## src/rtl/fifo_rd_ctrl.sv

```systemverilog
// fifo_rd_ctrl -- read-side controller of an asynchronous FIFO.
//
// Keeps the binary/Gray read pointers and the registered empty flag. A
// one-word output register presents data with a valid/ready handshake, so
// the storage array sees a single combinational read port at raddr.
//
// Optional feature: define RD_ALMOST_EMPTY_EN to build the almost-empty
// flag. It converts the synchronized write pointer back to binary and
// compares the array occupancy against AE_LEVEL. When the macro is not
// defined, ralmost_empty is tied low and none of that logic is built.

module fifo_rd_ctrl #(
    parameter int ASIZE    = 4,
    parameter int DSIZE    = 8,
    parameter int AE_LEVEL = 2
) (
    input  logic             rclk,
    input  logic             rrst_n,
    input  logic [ASIZE:0]   wptr_sync,
    input  logic [DSIZE-1:0] mem_rdata,
    output logic [ASIZE-1:0] raddr,
    output logic [ASIZE:0]   rptr,
    output logic             rempty,
    output logic             rd_valid,
    output logic [DSIZE-1:0] rd_data,
    input  logic             rd_ready,
    output logic             ralmost_empty
);

    logic [ASIZE:0] rbin;
    logic [ASIZE:0] rgray;
    logic [ASIZE:0] rbin_next;
    logic [ASIZE:0] rgray_next;
    logic           pop;

    // A word leaves the array whenever it holds data and the output register
    // is free, or is being emptied by the consumer in this same cycle. Because
    // rempty gates the pop, an underflow cannot be issued.
    assign pop = ~rempty & (~rd_valid | rd_ready);

    assign rbin_next  = rbin + {{ASIZE{1'b0}}, pop};
    assign rgray_next = (rbin_next >> 1) ^ rbin_next;

    assign raddr = rbin[ASIZE-1:0];
    assign rptr  = rgray;

    // Read pointers: binary for addressing, Gray for the write-domain crossing.
    always_ff @(posedge rclk or negedge rrst_n) begin
        if (!rrst_n) begin
            rbin  <= '0;
            rgray <= '0;
        end else begin
            // NOTE: registers are updated with <= so every block samples the
            // pre-edge values; blocking assignments here would create races.
            rbin  <= rbin_next;
            rgray <= rgray_next;
        end
    end

    // Empty flag compares the post-pop Gray pointer against the write
    // pointer, so a pop and a write-pointer move in one cycle both count.
    always_ff @(posedge rclk or negedge rrst_n) begin
        if (!rrst_n) begin
            rempty <= 1'b1;
        end else begin
            rempty <= (rgray_next == wptr_sync);
        end
    end

    // Output register: load on pop, drop valid once the consumer takes it.
    always_ff @(posedge rclk or negedge rrst_n) begin
        if (!rrst_n) begin
            // NOTE: the data register is reset as well, so a word caught
            // mid-transfer can never reappear after reset.
            rd_valid <= 1'b0;
            rd_data  <= '0;
        end else if (pop) begin
            rd_valid <= 1'b1;
            rd_data  <= mem_rdata;
        end else if (rd_ready) begin
            rd_valid <= 1'b0;
        end
    end

`ifdef RD_ALMOST_EMPTY_EN
    localparam logic [ASIZE:0] AE_LVL = AE_LEVEL[ASIZE:0];

    logic [ASIZE:0] wbin_conv;
    logic [ASIZE:0] wbin;
    logic [ASIZE:0] level;

    // Gray-to-binary: each binary bit is the XOR of all Gray bits at or above it.
    always_comb begin
        wbin_conv = '0;
        for (int i = 0; i <= ASIZE; i++) begin
            wbin_conv[i] = ^(wptr_sync >> i);
        end
    end

    // Registered binary write pointer breaks the path from the synchronizer.
    always_ff @(posedge rclk or negedge rrst_n) begin
        if (!rrst_n) begin
            wbin <= '0;
        end else begin
            wbin <= wbin_conv;
        end
    end

    // Occupancy of the array (modulo arithmetic handles pointer wrap).
    assign level = wbin - rbin_next;

    // Almost-empty flag, registered so downstream sees a clean level.
    always_ff @(posedge rclk or negedge rrst_n) begin
        if (!rrst_n) begin
            ralmost_empty <= 1'b1;
        end else begin
            ralmost_empty <= (level <= AE_LVL);
        end
    end
`else
    assign ralmost_empty = 1'b0;
`endif

endmodule

```

## config.mk

```make
export PLATFORM = ihp-sg13g2
export DESIGN_NAME = fifo_rd_ctrl
export DESIGN_NICKNAME = d
export VERILOG_FILES = /design/src/rtl/fifo_rd_ctrl.sv
export SDC_FILE = /design/constraint.sdc
export NUM_CORES = 1
export LEC_CHECK = 0
export ABC_CLOCK_PERIOD_IN_PS = 2700
export BUFFER_PORTS_ARGS = -buffer_cell sg13g2_buf_2
export CORE_AREA = 22 22 85 88
export DETAILED_ROUTE_END_ITERATION = 16
export DIE_AREA = 0 0 107 110
export HOLD_SLACK_MARGIN = 0.03
export PLACE_DENSITY = 0.72
export SLEW_MARGIN = 10
export SYNTH_ARGS = -nofsm -noshare
export SYNTH_HDL_FRONTEND = slang
export SYNTH_SLANG_ARGS = --single-unit
```

## constraint.sdc

```tcl
create_clock -name rclk -period 2.7 [get_ports rclk]
set_clock_uncertainty 0.15 [all_clocks]
set_input_delay 0.81 -clock rclk [delete_from_list [all_inputs] [get_ports rclk]]
set_output_delay 0.81 -clock rclk [all_outputs]
set_load 0.005 [all_outputs]
```

==> impl_metrics.tcl, run 1 <==
set metrics [dict create \
    status "finished clean" \
    setup_tns_ns 0 \
    power.density_mw_per_mm2 494.9 \
    syn_area_mm2 0.001804 \
    fin_hold_ws_ns 0.1724 \
    postCtsHoldBufs 0 \
    cts_buffers 5 \
    wl_um 3328 \
    tightest_slew_ns 0.2308 \
    dr.max_layer_used "Metal4" \
    synthCells 92 \
    placementRows 17 \
    nets 150 \
    slowest_delay_ns 0.22 \
    start_util_pct 44.63 \
    path_common_cell "o21ai_1" \
    worstSetupPathType "primary input to flop" \
    cts.sinks 19 \
    irDropWorstVdd_mv 3.092 \
    nFillCells 228 \
    area_growth_syn_to_layout_pct 16.80 \
    ctsResizeCount 0 \
    synth_top_flop_cell "dfrbpq_1" \
    fmax_ghz 0.6251 \
    ys_types 31 \
    cts_root_buf "buf_2" \
    critPathLaunchType "primary input" \
    taps 0 \
    grt_pass1_vias 828 \
    drive_above_1_share_pct 34.59 \
    slew_headroom_pct 90.79 \
    antenna_cells 0 \
    ys_warn_count 1 \
    drt-wirelength-per-cell_um 25.02 \
    cp_max_fo 5 \
    r2r_slack_ns 1.36 \
    cts_tree "built" \
    grt_max_degree 9 \
    endpoint_kind "flop" \
    ys_ff_latch 19 \
    cts_setup_buffers 0 \
    vias_per_cell 5.602 \
    drv_fanout 0 \
    fin_crit_ns 1.600 \
    vias 745 \
    yosysSeqAreaShare_pct 51.61 \
    dr_wl_metal4_um 28 \
    cap_violations 0 \
    clock_latency_ns 0.18 \
    drv_slew 0 \
    antenna_found_initial 0 \
    hold_violations 0 \
    die_x_um 107 \
    wl_metal2_um 1663 \
    setup_viol 0 \
    metal3WireLength_um 1636 \
    overflow 0 \
    dieArea_mm2 0.01177 \
    core_area_mm2 0.004041 \
    drtIter0Drc 30 \
    min_path_type "flop to flop" \
    track_usage_pct 4.142 \
    io_pins 36 \
    crit_chain "buf_2 > xor2_1 > inv_2 > nor3_2 > o21ai_1 > a21oi_2 > o21ai_1" \
    fp.dieH_um 110 \
    cts_buffer_depth 2 \
    dr.pass1.iters 4 \
    cp.arrival_ns 1.51 \
    p_leak_uw 0.1342 \
    drtAntennaViolNets 0 \
    syn-num-nets 108 \
    place.gp.congestion 0.4925 \
    htreeDepth 2 \
    slowest_stage "xor2_1" \
    clk_pin_slew_ns 0.05 \
    critical-path-top-delay-family "compound AO/OA/AOI/OAI gates" \
    worst-endpoint-required_ns 2.61 \
    fin_crit_sh_pct 59.25 \
    grt_pass1_wl_um 5234 \
    drc 0 \
    hpwl_um 2762 \
    port_buffers 34 \
    path_buf_inv 2 \
    grt_setup_unrepaired "no" \
    synth_area_per_cell_um2 19.60 \
]
==> worst paths after layout <==
path,to,cells after the start,start
min in group asynchronous,rd_data[1],1,rrst_n
max in group asynchronous,rempty,3,rrst_n
min reg2reg,rd_data[3],1,rd_data[3]
max,rempty,7,wptr_sync[2]
max reg2reg,rempty,7,rbin[3]
min,rd_data[3],1,rd_data[3]
==> Yosys cell counts, types with 3 or more instances <==
| library cell | count | share of area, % |
|---|---|---|
| dfrbpq_1 | 19 | 52 |
| a21oi_1 | 6 | 3.0 |
| nand2_1 | 8 | 3.2 |
| and2_1 | 3 | 1.5 |
| nor2_1 | 4 | 1.6 |
| xnor2_1 | 10 | 8.0 |
| o21ai_1 | 6 | 3.0 |
| mux2_1 | 8 | 8.0 |
==> sequential cells by signal, indices dropped and copies added, names as in the netlist <==
name	cells
rbin	5
rptr	4
rd_data	8
rd_valid	1
rempty	1
==> routing by layer <==
metal / track usage [%] / vias up
Metal4: 0 / 0
Metal3: 6.943 / 6
Metal5: 0 / -
Metal2: 9.926 / 335
Metal1: - / 404
==> stage by stage <==
step	cell area, um^2	total power, uW	setup slack, ns	utilization (%)	cells
floorplan	1804	855.6	1.007	-	92
global placement	2056	947.0	0.9365	50.88	127
detailed placement	2056	961.9	0.9060	50.88	127
CTS	2107	1056	1.105	52.13	133
global route	2107	1108	1.055	52.13	133
finish	2107	1043	1.100	52.13	133
==> power by group <==
group          switching [uW]  internal (uW)
registers                51.0            535
logic                     179            184
clock network            56.4           37.9
==> cell type report <==
type,count,area [um^2],area share [%]
tie cells,1,7.258,0.3445
inverters,3,18.14,0.8613
repair buffers,40,352.0,16.71
clock buffers,5,45.36,2.153
multi-input cells,64,747.5,35.49
clock inverters,1,5.443,0.2584
flip-flops and latches,19,930.8,44.19
==> worst reg2reg max path: stages, from the launching register on <==
cell and delay, ns:
dfrbpq_1 0.19, buf_1 0.19, xor2_1 0.28, inv_2 0.07, nor3_2 0.09, o21ai_1 0.10, a21oi_2 0.08, o21ai_1 0.07
==> cell families after synthesis <==
kind of cell	count (synthesis)	synth area share, %
muxes	8	8.048
buffers and inverters	8	6.539
and+or+nand+nor	30	16.30
DFF	19	51.61
AOI/OAI and AO/OA	14	7.443
xor gates and xnor gates	12	9.658
other	1	0.4024
==> placed cells by master, fill, tap and decap left out, drive strengths merged <==
cell type   n
nor3        3
a21oi       7
o21ai       6
and4        1
buf        45
and2        3
nor4        1
mux2        8
inv         4
nand2b      2
tielo       1
a22oi       1
nand4       1
nand3b      2
nor2        5
nor2b       2
nand3       1
dfrbpq     19
xnor2      10
xor2        2
nand2       9
No activity file was read; power rests on OpenSTA's default activity.
==> run 2, diff against run 1 <==
--- a/config.mk
+++ b/config.mk
@@ -5,7 +5,7 @@
 export SDC_FILE = /design/constraint.sdc
 export NUM_CORES = 1
 export LEC_CHECK = 0
-export ABC_CLOCK_PERIOD_IN_PS = 2700
+export ABC_CLOCK_PERIOD_IN_PS = 1650
 export BUFFER_PORTS_ARGS = -buffer_cell sg13g2_buf_2
 export CORE_AREA = 22 22 85 88
 export DETAILED_ROUTE_END_ITERATION = 16
==> constraint.sdc (replaced) <==
create_clock -name rclk -period 1.65 [get_ports rclk]
set_clock_uncertainty 0.15 [all_clocks]
set_input_delay 0.495 -clock rclk [delete_from_list [all_inputs] [get_ports rclk]]
set_output_delay 0.495 -clock rclk [all_outputs]
set_load 0.005 [all_outputs]
==> impl_metrics.tcl, run 2 (synthesis results as in run 1) <==
set metrics [dict create \
    status "finished clean" \
    power.density_mw_per_mm2 805.7 \
    drv_fanout 0 \
    drc 0 \
    setup_tns_ns 0 \
    endpoint_kind "output port" \
    antenna_found_initial 0 \
    ctsResizeCount 0 \
    power_switching_uw 465.1 \
    slowest_stage "dfrbpq_1" \
    fin_crit_sh_pct 82.93 \
    seqPwrFrac_pct 56.4 \
    critical-path-top-delay-family "buffers and inverters" \
    hold_violations 0 \
    grt_max_degree 9 \
    cts_root_buf "buf_2" \
    clock_latency_ns 0.19 \
    antenna_cells 0 \
    slowest_delay_ns 0.24 \
    dieArea_mm2 0.01177 \
    overflow 0 \
    io_pins 36 \
    vias 767 \
    path_buf_inv 2 \
    layout_common_cells "39 x buf_2, 19 x dfrbpq_1, 10 x xnor2_1, 8 x nand2_1, 8 x mux2_1" \
    mostFrequentLayoutCell "buf_2" \
    critPathLaunchType "flop" \
    placementRows 17 \
    core_area_mm2 0.004041 \
    metal3WireLength_um 1639 \
    drt-wirelength-per-cell_um 23.70 \
    wl_um 3176 \
    fmax_ghz 0.7308 \
    p_leak_uw 0.1320 \
    pwr-share-clk_pct 9.4 \
    fp.dieH_um 110 \
    grt_pass1_wl_um 4896 \
    min_path_type "flop to flop" \
    place.gp.congestion 0.4875 \
    worstSetupPathType "flop to output port" \
    hpwl_um 2633 \
    worst-endpoint-required_ns 1.00 \
    setup_viol 0 \
    cp.arrival_ns 0.72 \
    area_growth_syn_to_layout_pct 17.20 \
    drtAntennaViolNets 0 \
    cts.sinks 19 \
    start_util_pct 44.63 \
    taps 0 \
    grt_pass1_vias 775 \
    regMostFlops "rd_data" \
    dr_wl_metal4_um 11 \
    dr.pass1.iters 4 \
    track_usage_pct 3.963 \
    cts_setup_buffers 0 \
    largest_reg_flops 8 \
    die_x_um 107 \
    vias_per_cell 5.724 \
    drive_above_1_share_pct 34.33 \
    fin_util_pct 52.31 \
    swShare_pct 27.31 \
    port_buffers 34 \
    wl_metal2_um 1521 \
    fin_crit_ns 1.368 \
    slew_headroom_pct 91.50 \
    cts_buffer_depth 2 \
    nets 151 \
    irDropWorstVdd_mv 7.895 \
    postCtsHoldBufs 0 \
    grt_setup_unrepaired "no" \
    drv_slew 0 \
    cts_tree "built" \
    p_int_uw 1238 \
    cts_buffers 5 \
    cp_max_fo 6 \
    drtIter0Drc 34 \
    tightest_slew_ns 0.2132 \
    clk_pin_slew_ns 0.06 \
    p_comb_share_pct 34.2 \
    crit_chain "buf_1 > buf_2" \
    cap_violations 0 \
    htreeDepth 2 \
]
==> run 2: cell count changes in the layout (fill, tap and decap cells not counted) <==
cell | before | now
buf_1 | 6 | 7
==> run 2: final timing paths <==
| path | to | startpoint | cells after the start | slack (ns) |
|---|---|---|---|---|
| worst max-delay path | raddr[3] | rbin[3] | 2 | 0.28 |
| worst min-delay path | rd_data[7] | rd_data[7] | 1 | 0.17 |
| worst max register to register | rempty | rbin[3] | 6 | 0.49 |
| worst min register to register | rd_data[7] | rd_data[7] | 1 | 0.17 |
| max in group asynchronous | rbin[1] | rrst_n | 2 | 0.75 |
| min in group asynchronous | rd_data[1] | rrst_n | 1 | 0.36 |
==> run 2: layout make-up <==
type / count / area [um^2]
clock inverter: 1 / 5.443
timing repair buffer: 41 / 359.3
tie: 1 / 7.258
fill: 236 / 1927
multi-input combinational: 64 / 747.5
inverter: 3 / 18.14
clock buffer: 5 / 45.36
sequential: 19 / 930.8
==> run 2: worst reg2reg max path: cells and delay by family, from the launching register on <==
kind / cells / stage delay [ns]
AOI/OAI and AO/OA: 3 / 0.26
xor gates and xnor gates: 1 / 0.24
buffers and inverters: 1 / 0.07
and+or+nand+nor: 1 / 0.09
DFF: 1 / 0.24
==> run 2: power groups by stage <==
stage / combinational [uW] / clock [uW] / sequential, uW
after floorplan: 439 / 0 / 961
after global placement: 582 / 0 / 969
after detailed placement: 592 / 0 / 971
after CTS: 593 / 165 / 963
after global routing: 649 / 183 / 980
final: 582 / 160 / 961
==> run 2: routing by layer <==
metal,vias to the layer above,global-route usage [%],part of all wire [%]
Metal1,407,-,-
Metal2,350,9.477,48
Metal5,-,0,0.13
Metal3,8,6.656,52
Metal4,2,0,0.35
==> run 2: per-stage QoR <==
stage          setup WS, ns  std cells  hold slack, ns  cell area [um^2]  power (uW)
3_3_place_gp         0.1942        128          0.1583              2063        1551
6_report             0.2816        134          0.1741              2114        1703
2_1_floorplan        0.2717         92          0.1509              1804        1400
4_1_cts              0.2770        134          0.1783              2114        1722
5_1_grt              0.2099        134          0.1824              2114        1813
3_5_place_dp         0.1665        128          0.1590              2063        1563
